**config.mk**
```make
export PLATFORM = ihp-sg13g2
export DESIGN_NAME = prog_loader
export DESIGN_NICKNAME = d
export VERILOG_FILES = /design/src/rtl/prog_loader_pkg.sv /design/src/rtl/prog_loader.sv
export SDC_FILE = /design/constraint.sdc
export NUM_CORES = 1
export LEC_CHECK = 0
export ABC_AREA = 1
export BUFFER_PORTS_ARGS = -buffer_cell sg13g2_buf_4
export CORE_UTILIZATION = 45
export CTS_CLUSTER_SIZE = 8
export DETAILED_ROUTE_END_ITERATION = 16
export PLACE_DENSITY = 0.63
export SKIP_CTS_REPAIR_TIMING = 1
export SLEW_MARGIN = 20
export SYNTH_ARGS = -nofsm -noshare
export SYNTH_HDL_FRONTEND = slang
export SYNTH_SLANG_ARGS = --single-unit
```
**constraint.sdc**
```tcl
create_clock -name clk -period 1.91 [get_ports clk]
set_input_delay 0.191 -clock clk [delete_from_list [all_inputs] [get_ports clk]]
set_output_delay 0.191 -clock clk [all_outputs]
set_load 0.05 [all_outputs]
```
**src/rtl/prog_loader_pkg.sv**
```systemverilog
// rtl/prog_loader_pkg.sv - shared types and constants for the program-memory boot loader
package prog_loader_pkg;

  typedef enum logic [2:0] {
    S_LEN_HI,
    S_LEN_LO,
    S_DATA_HI,
    S_DATA_LO,
    S_CHK,
    S_DONE,
    S_ERR
  } loader_state_t;

  localparam int BYTES_PER_WORD = 2;

  function automatic int unsigned max_words(input int unsigned addr_w);
    return 32'd1 << addr_w;
  endfunction

endpackage

```
**src/rtl/prog_loader.sv**
```systemverilog
// rtl/prog_loader.sv - receives a framed byte image, writes it to program memory and releases the CPU
// Frame: LEN(2, MSB first), N words (MSB first), CHK = XOR of all preceding frame bytes.
module prog_loader
  import prog_loader_pkg::*;
#(
  parameter int ADDR_W = 10,
  parameter int DATA_W = 16
) (
  input  logic              clk,
  input  logic              reset,
  input  logic              in_valid,
  input  logic [7:0]        in_byte,
  output logic              in_ready,
  output logic              mem_we,
  output logic [ADDR_W-1:0] mem_waddr,
  output logic [DATA_W-1:0] mem_wdata,
  output logic              cpu_reset,
  output logic              done,
  output logic              err
);

  localparam int CW = ADDR_W + 1;

  loader_state_t     state_q, state_d;
  logic [7:0]        hi_q, hi_d;
  logic [7:0]        xor_q, xor_d;
  logic [CW-1:0]     cnt_q, cnt_d;
  logic [CW-1:0]     n_q, n_d;
  logic              we_q, we_d;
  logic [ADDR_W-1:0] waddr_q, waddr_d;
  logic [DATA_W-1:0] wdata_q, wdata_d;

  logic              accept;
  logic [15:0]       len_full;
  logic [31:0]       len_ext;

  assign in_ready = (state_q != S_DONE) && (state_q != S_ERR);
  assign accept   = in_valid && in_ready;
  // hi_q holds either the LEN high byte or the data high byte, depending on state
  assign len_full = {hi_q, in_byte};
  assign len_ext  = {16'd0, len_full};

  always_comb begin
    state_d = state_q;
    hi_d    = hi_q;
    xor_d   = xor_q;
    cnt_d   = cnt_q;
    n_d     = n_q;
    we_d    = 1'b0;
    waddr_d = waddr_q;
    wdata_d = wdata_q;
    if (accept) begin
      if (state_q != S_CHK) begin
        xor_d = xor_q ^ in_byte;
      end
      case (state_q)
        S_LEN_HI: begin
          hi_d    = in_byte;
          state_d = S_LEN_LO;
        end
        S_LEN_LO: begin
          n_d = CW'(len_full);
          if (len_ext > max_words(ADDR_W)) begin
            state_d = S_ERR;
          end else if (len_full == 16'd0) begin
            state_d = S_CHK;
          end else begin
            state_d = S_DATA_HI;
          end
        end
        S_DATA_HI: begin
          hi_d    = in_byte;
          state_d = S_DATA_LO;
        end
        S_DATA_LO: begin
          we_d    = 1'b1;
          waddr_d = cnt_q[ADDR_W-1:0];
          wdata_d = DATA_W'({hi_q, in_byte});
          cnt_d   = cnt_q + CW'(1);
          state_d = (cnt_q == n_q - CW'(1)) ? S_CHK : S_DATA_HI;
        end
        S_CHK: begin
          state_d = (in_byte == xor_q) ? S_DONE : S_ERR;
        end
        default: begin
          state_d = state_q;
        end
      endcase
    end
  end

  always_ff @(posedge clk) begin
    if (reset) begin
      state_q <= S_LEN_HI;
      hi_q    <= '0;
      xor_q   <= '0;
      cnt_q   <= '0;
      n_q     <= '0;
      we_q    <= 1'b0;
      waddr_q <= '0;
      wdata_q <= '0;
    end else begin
      state_q <= state_d;
      hi_q    <= hi_d;
      xor_q   <= xor_d;
      cnt_q   <= cnt_d;
      n_q     <= n_d;
      we_q    <= we_d;
      waddr_q <= waddr_d;
      wdata_q <= wdata_d;
    end
  end

  assign mem_we    = we_q;
  assign mem_waddr = waddr_q;
  assign mem_wdata = wdata_q;
  assign done      = (state_q == S_DONE);
  assign err       = (state_q == S_ERR);
  // System reset is folded in so the CPU is held even before the loader's own reset lands
  assign cpu_reset = reset || (state_q != S_DONE);

endmodule

```
# After elaboration in Yosys (flattened, before gate mapping)

Cells that the tools add are included.
Widths: inputs -> output; s select.

Register bits: 68
Input bits: 11
Output and inout bits: 31
Word-level logic and storage cells: 43

Add/subtract/negate cells: 2
Order comparisons: 1
Equal/unequal tests: 11
Multiplexer cells: 6
Bitwise logic cells: 2
Reduce and logical (&&, ||, !) cells: 13

Operators by type and width:

| operator              | count |
|---|---|
| $gt 16x11->1 const B  | 1 |
| $logic_not 16->1      | 1 |
| $pmux 3 s5            | 1 |
| $add 11x1->11 const B | 1 |
| $eq 11x11->1          | 1 |
| $sub 11x1->11 const B | 1 |
| $reduce_and 2->1      | 5 |
| $eq 3x3->1 const B    | 3 |
| $mux 3                | 3 |
| $ne 3x3->1 const B    | 3 |
| $eq 8x8->1            | 1 |
| $xor 8x8->8           | 1 |
| $eq 3x2->1 const B    | 2 |
| $reduce_bool 5->1     | 1 |
| $reduce_or 2->1       | 2 |
| $eq 3x1->1 const B    | 1 |
| $logic_not 3->1       | 1 |
| $logic_and 1x1->1     | 2 |
| $mux 2                | 1 |
| $logic_or 1x1->1      | 1 |
| $mux 1                | 1 |
| $not 1->1             | 1 |

# Depth between registers and ports, before layout

Gate-level depths: netlist of the first run.

Word-level depth: 5
Gate-level depth with buffers: 16
Mapped depth without buffers: 16

# Worst setup path after synthesis of the first run

Ideal clock, no wire load.

Path kind: reg2reg
Start point: register state_q[2]
End point: register xor_q[7]
Setup time: 0.124 ns
Arrival time: 1.782 ns
Slack: 0.004 ns
Stages on the path, launching flop included: 8
Clock period less this slack: 1.906 ns
Cell sequence: dfrbpq_1 inv_1 nor3_1 nor2_1 nand2_1 buf_1 o21ai_1 a21oi_1

Word-level cells in the longest chain between the ends: 4
Elaborated cells on any way between the ends: 6
Those cells by class: 3 x eq/ne; 3 x reduce/logical

RTL lines:

| what                         | line               | RTL |
|---|---|---|
| start, declared              | prog_loader.sv:24  | `loader_state_t state_q, state_d;` |
| start signal, assigned       | prog_loader.sv:103 | `state_q <= state_d;` |
| $ne 3x3->1                   | prog_loader.sv:37  | `assign in_ready = (state_q != S_DONE) && (state_q != S_ERR);` |
| $logic_and 1x1->1 *          | prog_loader.sv:37  |  |
| net in_ready                 | prog_loader.sv:13  | `output logic in_ready,` |
| $logic_and 1x1->1 *          | prog_loader.sv:38  | `assign accept = in_valid && in_ready;` |
| $reduce_and 2->1 (no line) * | -                  |  |
| end signal, assigned         | prog_loader.sv:105 | `xor_q <= xor_d;` |
| end, declared                | prog_loader.sv:26  | `logic [7:0] xor_q, xor_d;` |

Mark *: on every way through the listed nets, which the timed path passes. The rest lies on a longest branch.
A chain may end at the register's enable or synchronous reset.

# Final worst setup path of the first run

Start point: register n_q[1]
End point: register state_q[2]

Word-level cells in the longest chain between the ends: 4

RTL lines:

| what                   | line               | RTL |
|---|---|---|
| start, declared        | prog_loader.sv:28  | `logic [CW-1:0] n_q, n_d;` |
| start signal, assigned | prog_loader.sv:107 | `n_q <= n_d;` |
| $sub 11x1->11          | prog_loader.sv:80  | `state_d = (cnt_q == n_q - CW'(1)) ? S_CHK : S_DATA_HI;` |
| $eq 11x11->1           | prog_loader.sv:80  |  |
| $mux 3                 | prog_loader.sv:80  |  |
| $pmux 3 s5             | prog_loader.sv:56  | `case (state_q)` |

No other way between the ends.

==> results of run 1 <==
## registers in the layout, summed over array words and instances, names as in the netlist
signal / count
mem_we: 1
xor_q: 8
cnt_q: 11
mem_wdata: 16
mem_waddr: 10
n_q: 11
state_q: 3
hi_q: 8
## per-stage QoR
step	instance area, um2	cells
floorplan	6720	479
global placement	7350	526
detailed placement	7350	526
CTS	7810	555
global route	7810	555
finish	7810	555
## area by class of cell
class / count / area share
Clock inverter: 12 / 0.00836
Clock buffer: 17 / 0.0502
Timing Repair Buffer: 65 / 0.0985
Tie cell: 68 / 0.0632
Sequential cell: 68 / 0.426
Multi-Input combinational cell: 263 / 0.309
Inverter: 62 / 0.0439
## worst max-delay path by stage
stage / cells past startpoint / startpoint / slack (ns) / end
2_1_floorplan: 7 / state_q[2] / 0.004 / xor_q[7]
3_3_place_gp: 16 / state_q[0] / 0.51 / cnt_q[10]
3_5_place_dp: 12 / n_q[1] / 0.46 / state_q[2]
4_1_cts: 12 / n_q[1] / 0.44 / state_q[2]
5_1_grt: 12 / n_q[1] / 0.25 / state_q[2]
6_report: 12 / n_q[1] / 0.46 / state_q[2]
## logic make-up after synthesis
kind of cell              synth area share
AOI/OAI and AO/OA                    0.174
DFF                                  0.535
xor gates and xnor gates            0.0489
and+or+nand+nor                      0.165
other                              0.00117
buffers and inverters               0.0760
## power groups by stage
stage                     registers, mW  logic, mW  clock network, mW
final                              2.05      0.341               1.06
after global routing               2.05      0.388               1.15
after CTS                          2.05      0.341               1.09
after detailed placement           2.07      0.339                  0
after global placement             2.06      0.332                  0
after floorplan                    2.08      0.222                  0
## layout by cell type (no fill, tap or decap)
cell,synthesis,routed
inv_1,59,71
dfrbpq_1,68,68
tiehi,1,68
a21oi_1,60,60
o21ai_1,57,57
buf_4,0,42
nand2_1,41,41
nor2_1,33,33
buf_1,18,24
nor3_1,16,16
buf_8,0,16
xnor2_1,12,12
xor2_1,9,9
nand3_1,8,8
nor2_2,5,5
nand2_2,5,5
nor4_1,5,5
nand4_1,5,5
inv_2,3,3
a21o_1,2,2
nand2b_1,2,2
and2_1,1,1
nor2b_1,1,1
nor3_2,1,1
## metal layers
layer,track usage,vias to the layer above,wire (um)
Metal3,0.106,27,4690
Metal5,0,-,0
Metal2,0.174,1289,6030
Metal1,-,1610,-
Metal4,0,0,108
## synthesized netlist by cell type
library cell and n:
and2_1 1, o21ai_1 57, nor3_2 1, nand2_1 41, nand4_1 5, buf_1 18, nor2b_1 1, nand2b_1 2
inv_1 59, nor2_1 33, xnor2_1 12, inv_2 3, a21oi_1 60, nor4_1 5, xor2_1 9, nand2_2 5
nor3_1 16, dfrbpq_1 68, tiehi 1, nor2_2 5, nand3_1 8, a21o_1 2
==> impl_summary.log, run 1 <==
INFO  metric outcome = finished with violations
INFO  metric violations = max-fanout violations
INFO  metric power_leakage = roughly 380 nW
INFO  metric route.antenna.remaining_nets = 0
INFO  metric initialDrtViolationCount = 160
INFO  metric vias_in_the_first_global_route = around 3k
INFO  metric synthesis.area = roughly 6200 um2
INFO  metric cp_cell_sequence = nor2_1 -> nand3_1 -> nor2_1 -> nand2_1 -> nand2_1 -> nand2_1 -> xnor2_1 -> nor2_1 -> nand2_1 -> nor2_1 -> nand3_1 -> a21oi_1
INFO  metric dpl.hpwl = ~8600 um
INFO  metric cts_root_buf = buf_4
INFO  metric power.total = 3.45 mW
INFO  metric crit_path_max_incr_delay = ~0.21 ns
INFO  metric die_area = ~23000 um2
INFO  metric ctsHtreeMaxLevel = 4
INFO  metric layout_cell_share_with_drive_strength_beyond_1 = 0.130
INFO  metric clk_path_buf_depth = 2
INFO  metric clock_pin_slew_reported_for_the_worst_setup_and_hold_paths_after_clock_tree_synthesis = approximately 0.030 ns
INFO  metric final.period_utilization = 0.761
INFO  metric synth_seq_area_share = 0.535
INFO  metric fp-row-count = 30
INFO  metric final_critical_path_setup_slack = ~0.46 ns
INFO  metric clockPowerShare = 0.308
INFO  metric dominant_cells_by_area_after_synthesis = dfrbpq_1, a21oi_1, o21ai_1
INFO  metric timing.final.max_slew_violations = 0
INFO  metric slowest_stage = dfrbpq_1
INFO  metric die_height = 153 um
INFO  metric drv_cap = 0
INFO  metric layout.core_utilization = 0.588
INFO  metric p_int = 2.79 mW
INFO  metric core_region_area = 13300 um2
INFO  metric drt_drc_violations_left = 0
INFO  metric holdPathStages = 2
INFO  metric reg_to_reg_end = state_q[2]
INFO  metric design.final.nets = ~560
INFO  metric tritoncts_clock_tree = built
INFO  metric multi_input_area = ~2400 um2
INFO  metric ys_seq_elements = between 60 and 70
INFO  metric crit_path_end_kind = flip-flop
INFO  metric ff2ff_path_depth = 12
INFO  metric worst_hold_path_type = in2reg
INFO  metric finalWirelength = 10800 um
INFO  metric average_detailed_routed_wire_length_per_instance = a little under 20 um
INFO  metric worst_skew_pair.late_latency = 0.33 ns
INFO  metric cp-start-kind = flip-flop
INFO  metric swShare = 0.192
INFO  metric tapCellCount = 0
INFO  metric avgViaCountPerCell = approximately 5.3
INFO  metric initial_utilization = 0.469
INFO  metric placement.io_buffers = 41
INFO  metric number_of_iterations_in_the_first_detailed_routing_pass = 5
INFO  metric minimum_clock_period_after_layout = between 1 and 1.5 ns
INFO  metric clock_skew = just under 0.005 ns
INFO  metric power_dissipated_by_switching_net_loads = between 0.6 and 0.7 mW
INFO  metric vias = between 2k and 3k
INFO  metric drv_fanout = 1
INFO  metric hold_end = cnt_q[9]
INFO  metric clock.fmax = 688 MHz
INFO  metric hold_start = reset
INFO  metric worstSetupPathType = reg2reg
INFO  metric syn-instance-count = between 400 and 500
INFO  metric grt_setup_unrepaired = no
INFO  metric die_x_extent = between 150 and 200 um
INFO  metric layout.area.seq = approximately 3300 um2
INFO  metric post-synth-top-area-fraction = 0.535
INFO  metric critPathTopFamily = simple AND/OR/NAND/NOR gates
INFO  metric tritoncts.num_buffers = 17
INFO  metric final-hold-violation-count = 0
INFO  metric reg2reg_slack = around 0.46 ns
INFO  metric post-synth-top-area-cell = dfrbpq_1
INFO  metric final-setup-viol-count = 0
INFO  metric overflow = 0
INFO  metric vdd.ir_drop.worst = 5.29 mV
INFO  metric cellPowerDensity = between 400 and 500 nW/um2
INFO  metric p_seq_frac = 0.593
INFO  metric timing.rr.start = n_q[1]
INFO  metric tritoncts_num_sinks = between 60 and 70
INFO  metric holdWs = roughly 0.019 ns
INFO  metric timing.critical_path.arrival = between 1.5 and 2 ns
INFO  metric area_added_between_synthesis_and_finish = 25.4%
INFO  metric synth.lib_cells_used.distinct = 22
INFO  metric final.fill_count = between 700 and 800
INFO  metric top_level_ports = 42
INFO  metric ys.warnings.count = 1
INFO  metric worst_slew_pin_slew = around 0.33 ns
INFO  metric grt_max_degree = 17
INFO  metric setup_total_negative_slack = 0 ns
INFO  metric path_buf_inv = 0
INFO  metric grt_use_total = 0.0678
INFO  metric combinationalPowerShare = 0.099
INFO  metric antennaDiodeCount = 0
INFO  metric preCtsSetupSlack = 0.463 ns
INFO  metric critPathRequiredTime = 2.12 ns
INFO  metric globalplace.congestion = roughly 0.47
INFO  metric critical_path.max_fanout = 4
INFO  metric initial_antenna_violation_count = 0
INFO  metric global_route_wire_length_before_repair = 18000 um
INFO  metric syn_avg_cell_area = roughly 15 um2
INFO  metric max_slew_margin = 0.870
Note: power is estimated with default switching activity, not from simulation.
==> inputs of run 2 (changes only) <==
PLACE_DENSITY = 0.65   (was 0.63)
clock period = 1.2 ns   (was 1.91 ns; I/O delays follow)
==> impl_summary.log, run 2 (synthesis gave the netlist of run 1 again) <==
INFO  metric cellPowerDensity = 654 nW/um2
INFO  metric tritoncts_num_sinks = just under 70
INFO  metric cp-start-kind = flip-flop
INFO  metric wl_metal2 = between 6000 and 7000 um
INFO  metric tapCellCount = 0
INFO  metric final-setup-viol-count = 4
INFO  metric dpl.hpwl = approximately 8900 um
INFO  metric final-hold-violation-count = 0
INFO  metric initialDrtViolationCount = around 120
INFO  metric fp-row-count = 30
INFO  metric vias_in_the_first_global_route = around 3.2k
INFO  metric grt_setup_unrepaired = yes
INFO  metric initial_utilization = 0.469
INFO  metric die_height = between 150 and 200 um
INFO  metric clk_path_buf_depth = 2
INFO  metric layout_cell_share_with_drive_strength_beyond_1 = 0.195
INFO  metric core_region_area = 13300 um2
INFO  metric max_slew_margin = 0.906
INFO  metric clock_pin_slew_reported_for_the_worst_setup_and_hold_paths_after_clock_tree_synthesis = about 0.03 ns
INFO  metric outcome = finished with violations
INFO  metric average_detailed_routed_wire_length_per_instance = roughly 19 um
INFO  metric drt_drc_violations_left = 0
INFO  metric power_leakage = around 340 nW
INFO  metric timing.final.max_slew_violations = 0
INFO  metric design.final.nets = between 600 and 700
INFO  metric cts_root_buf = buf_4
INFO  metric global_route_wire_length_before_repair = 18800 um
INFO  metric final.period_utilization = 1.10
INFO  metric critPathRequiredTime = approximately 1.4 ns
INFO  metric worstSetupPathType = reg2reg
INFO  metric clock_skew = around 0.0063 ns
INFO  metric layout_commonest_cell = tiehi
INFO  metric number_of_iterations_in_the_first_detailed_routing_pass = 4
INFO  metric area_added_between_synthesis_and_finish = 38.3%
INFO  metric placement.io_buffers = around 40
INFO  metric layout.cells.most_common_list = tiehi, inv_1, dfrbpq_1
INFO  metric dp.cells = between 500 and 600
INFO  metric metal3_length = ~4700 um
INFO  metric clock.fmax = 759 MHz
INFO  metric worst_hold_path_type = in2reg
INFO  metric final_critical_path_setup_slack = -0.118 ns
INFO  metric tritoncts.num_buffers = 17
INFO  metric metal4_length = just over 300 um
INFO  metric grt_max_degree = 17
INFO  metric layout.area.seq = between 3000 and 4000 um2
INFO  metric crit_path_end_kind = flip-flop
INFO  metric vdd.ir_drop.worst = about 8.6 mV
INFO  metric largest_reg_flops = 16
INFO  metric drv_fanout = 1
INFO  metric globalplace.congestion = around 0.48
INFO  metric ctsHtreeMaxLevel = 4
INFO  metric die_area = about 23000 um2
INFO  metric placedInstanceArea = between 7000 and 8000 um2
INFO  metric setup_total_negative_slack = -0.279 ns
INFO  metric die_x_extent = around 150 um
INFO  metric antennaDiodeCount = 0
INFO  metric worst_skew_pair.late_latency = approximately 0.34 ns
INFO  metric timing.critical_path.arrival = 1.53 ns
INFO  metric overflow = 0
INFO  metric finalWirelength = 11500 um
INFO  metric critical_path.max_fanout = 4
INFO  metric final-instance-count-excl-fill = between 600 and 700
INFO  metric grt_use_total = 0.0699
INFO  metric drv_cap = 0
INFO  metric vias = between 3k and 4k
INFO  metric minimum_clock_period_after_layout = approximately 1.3 ns
INFO  metric worst_slew_pin_slew = between 0.2 and 0.25 ns
INFO  metric tritoncts_clock_tree = built
INFO  metric violations = max-fanout violations, negative setup slack
INFO  metric final.fill_count = slightly below 700
INFO  metric top_level_ports = 42
INFO  metric initial_antenna_violation_count = 0
INFO  metric avgViaCountPerCell = around 5
INFO  metric route.antenna.remaining_nets = 0
INFO  metric final_cell_area = 8610 um2
INFO  metric multi_input_area = 2510 um2
-- run 2: area by class of cell --
cell class / count / area share
clock inverter: 12 / 0.00758
multi-input combinational: 263 / 0.292
inverter: 62 / 0.0423
clock buffer: 20 / 0.0480
sequential: 68 / 0.388
timing repair buffer: 123 / 0.165
tie: 68 / 0.0573
-- run 2: critical path: stages (launching register included) --
cell,delay (ns)
dfrbpq_2,0.18
nor2_2,0.09
nand3_1,0.16
buf_2,0.12
nand2_2,0.04
xnor2_1,0.08
nand2_1,0.06
nor2_1,0.06
nand2_1,0.05
nor2_1,0.06
nand2_1,0.08
nor2_2,0.05
nand3_1,0.07
a21oi_1,0.08
-- run 2: metrics by stage --
stage / total power, mW / worst slack (ns) / utilization / hold WS, ns
floorplan: 3.69 / -0.0572 / - / 0.179
global placement: 3.87 / -0.0383 / 0.584 / 0.278
global route: 5.86 / -0.226 / 0.649 / -0.0000777
detailed placement: 3.88 / -0.0986 / 0.584 / 0.284
CTS: 5.62 / -0.104 / 0.620 / -0.0665
finish: 5.63 / -0.118 / 0.649 / 0.0128
-- run 2: path summary, 6_finish.rpt --
kind / startpoint / endpoint / slack (ns) / cells after the start
worst min-delay path: in_byte[1] / hi_q[1] / 0.01 / 3
worst max register to register: n_q[1] / state_q[2] / -0.12 / 13
worst max-delay path: n_q[1] / state_q[2] / -0.12 / 13
worst min register to register: mem_waddr[1] / mem_waddr[1] / 0.29 / 2
-- run 2: where the power goes --
group / total (mW) / internal, mW / switching, mW
logic: 0.641 / 0.258 / 0.383
clock network: 1.73 / 1.06 / 0.672
registers: 3.26 / 3.21 / 0.0417
-- run 2: layer usage --
layer / GRT usage / up-vias / share of wire
Metal1: - / 1739 / -
Metal2: 0.183 / 1334 / 0.56
Metal3: 0.106 / 45 / 0.41
Metal4: 0 / 0 / 0.027
Metal5: 0 / - / 0
==> inputs of run 3 (changes only) <==
PLACE_DENSITY = 0.63   (was 0.65)
SKIP_CTS_REPAIR_TIMING = not set   (was 1)
clock period = 1.3 ns   (was 1.2 ns; I/O delays follow)
==> impl_summary.log, run 3 (synthesis gave the netlist of run 1 again) <==
INFO  metric reg2reg_slack = -0.02 ns
INFO  metric ctsHtreeMaxLevel = 4
INFO  metric vias_in_the_first_global_route = between 3k and 4k
INFO  metric die_height = roughly 150 um
INFO  metric timing.final.max_slew_violations = 0
INFO  metric hold_end = mem_wdata[2]
INFO  metric globalplace.congestion = between 0.4 and 0.5
INFO  metric layout.core_utilization = 0.619
INFO  metric grt_use_total = 0.0715
INFO  metric drv_fanout = 1
INFO  metric global_route_wire_length_before_repair = 19000 um
INFO  metric dp.cells = between 500 and 600
INFO  metric initial_antenna_violation_count = 0
INFO  metric tritoncts.num_buffers = 17
INFO  metric max_slew_margin = 0.886
INFO  metric outcome = finished with violations
INFO  metric holdWs = between 0.02 and 0.025 ns
INFO  metric dpl.hpwl = 8970 um
INFO  metric final-setup-viol-count = 2
INFO  metric critical-path-top-cell-by-count = nor2_2
INFO  metric core_region_area = between 10000 and 15000 um2
INFO  metric tritoncts_clock_tree = built
INFO  metric area_added_between_synthesis_and_finish = 32.0%
INFO  metric largest_reg_flops = 16
INFO  metric metal4_length = roughly 270 um
INFO  metric top_level_ports = between 40 and 50
INFO  metric reg_to_reg_end = state_q[2]
INFO  metric cellPowerDensity = 626 nW/um2
INFO  metric worst_skew_pair.late_latency = approximately 0.33 ns
INFO  metric tapCellCount = 0
INFO  metric worst_slew_pin_slew = around 0.29 ns
INFO  metric hold_start = in_byte[2]
INFO  metric route.antenna.remaining_nets = 0
INFO  metric clock_skew = between 0.003 and 0.004 ns
INFO  metric violations = max-fanout violations, negative setup slack
INFO  metric preCtsSetupSlack = -0.0519 ns
INFO  metric vias = ~3.1k
INFO  metric grt_max_degree = 17
INFO  metric finalWirelength = approximately 12000 um
INFO  metric slowest_stage = dfrbpq_1
INFO  metric crit_path_max_incr_delay = between 0.15 and 0.2 ns
INFO  metric cp-start-kind = flip-flop
INFO  metric final_critical_path_setup_slack = -0.0219 ns
INFO  metric layout.cells.most_common_list = tiehi, inv_1, dfrbpq_1
INFO  metric clock.fmax = roughly 760 MHz
INFO  metric worst_hold_path_type = in2reg
INFO  metric final-hold-violation-count = 0
INFO  metric ff2ff_path_depth = 14
INFO  metric number_of_iterations_in_the_first_detailed_routing_pass = 4
INFO  metric clk_path_buf_depth = 2
INFO  metric clock_pin_slew_reported_for_the_worst_setup_and_hold_paths_after_clock_tree_synthesis = ~0.030 ns
INFO  metric final-instance-count-excl-fill = about 600
INFO  metric layout_cell_share_with_drive_strength_beyond_1 = 0.202
INFO  metric avgViaCountPerCell = 5.24
INFO  metric wl_metal2 = roughly 6500 um
INFO  metric critPathRequiredTime = about 1.5 ns
INFO  metric layout.area.seq = around 3300 um2
INFO  metric worstSetupPathType = reg2reg
INFO  metric placement.io_buffers = 41
INFO  metric multi_input_area = 2540 um2
INFO  metric initialDrtViolationCount = roughly 210
INFO  metric drv_cap = 0
INFO  metric cts_root_buf = buf_4
INFO  metric vdd.ir_drop.worst = 7.23 mV
INFO  metric final.period_utilization = 1.02
INFO  metric initial_utilization = 0.469
INFO  metric crit_path_end_kind = flip-flop
INFO  metric power.total = approximately 5.1 mW
INFO  metric tritoncts_num_sinks = 68
INFO  metric timing.critical_path.arrival = around 1.5 ns
INFO  metric design.final.nets = ~590
INFO  metric power_leakage = around 360 nW
INFO  metric layout_commonest_cell = tiehi
INFO  metric average_detailed_routed_wire_length_per_instance = between 20 and 25 um
INFO  metric die_x_extent = 153 um
INFO  metric antennaDiodeCount = 0
INFO  metric fp-row-count = 30
INFO  metric timing.rr.start = n_q[1]
INFO  metric minimum_clock_period_after_layout = 1.32 ns
INFO  metric cp_cell_sequence = nor2_2 -> buf_2 -> nand2_2 -> nand2_1 -> nand2_1 -> xnor2_1 -> nand2_2 -> nor2_2 -> nand2_2 -> nor2_2 -> nand2_1 -> nor2_2 -> nand3_1 -> a21oi_2
INFO  metric metal3_length = around 4900 um
INFO  metric die_area = about 23000 um2
INFO  metric holdPathStages = 3
INFO  metric drt_drc_violations_left = 0
INFO  metric critical_path.max_fanout = 3
INFO  metric grt_setup_unrepaired = yes
INFO  metric final.fill_count = slightly above 700
INFO  metric overflow = 0
==> run 3: per-stage QoR <==
stage	cell area, um2	setup TNS [ns]
final	8220	-0.0349
after global routing	8220	-0.530
after CTS	8030	-0.0269
after detailed placement	7520	-0.0922
after global placement	7520	-0.0411
after floorplan	6750	0
==> run 3: worst max-delay path: cells and delay by family (launching register included) <==
kind	cells	cell delay [ns]
AO/OA/AOI/OAI	1	0.09
XOR/XNOR	1	0.10
buffers and inverters	1	0.10
flip-flops	1	0.18
AND/OR/NAND/NOR	11	0.72
==> run 3: layer usage <==
metal   track usage  share of wire
Metal2        0.189           0.56
Metal3        0.107           0.42
Metal4            0          0.023
Metal5            0              0
==> run 3: worst max-delay path by stage <==
stage | cells past startpoint | slack [ns] | start | endpoint
floorplan | 7 | 0.007 | state_q[2] | xor_q[7]
global placement | 13 | -0.04 | n_q[0] | state_q[2]
detailed placement | 14 | -0.05 | n_q[0] | state_q[2]
CTS | 14 | -0.03 | n_q[0] | state_q[2]
global route | 14 | -0.17 | cnt_q[1] | cnt_q[10]
finish | 14 | -0.02 | n_q[1] | state_q[2]
==> run 3: layout make-up <==
type / instances / share of cell area
flip-flops and latches: 68 / 0.406
clock buffers: 17 / 0.0477
tie cells: 68 / 0.0600
clock inverters: 12 / 0.00795
inverters: 62 / 0.0430
multi-input cells: 263 / 0.309
repair buffers: 94 / 0.126
==> run 3: report_power, final <==
part	switching, mW	internal, mW
combinational	0.364	0.214
clock	0.608	0.954
sequential	0.0393	2.97
total	1.01	4.13
==> run 3: timing repair <==
item	in CTS	in global routing
endpoints found under the hold margin	6	0
gates resized for setup	5	35
hold buffers	2	0
endpoints found under the setup margin	3	20
setup buffers	0	10
pin swaps	0	20
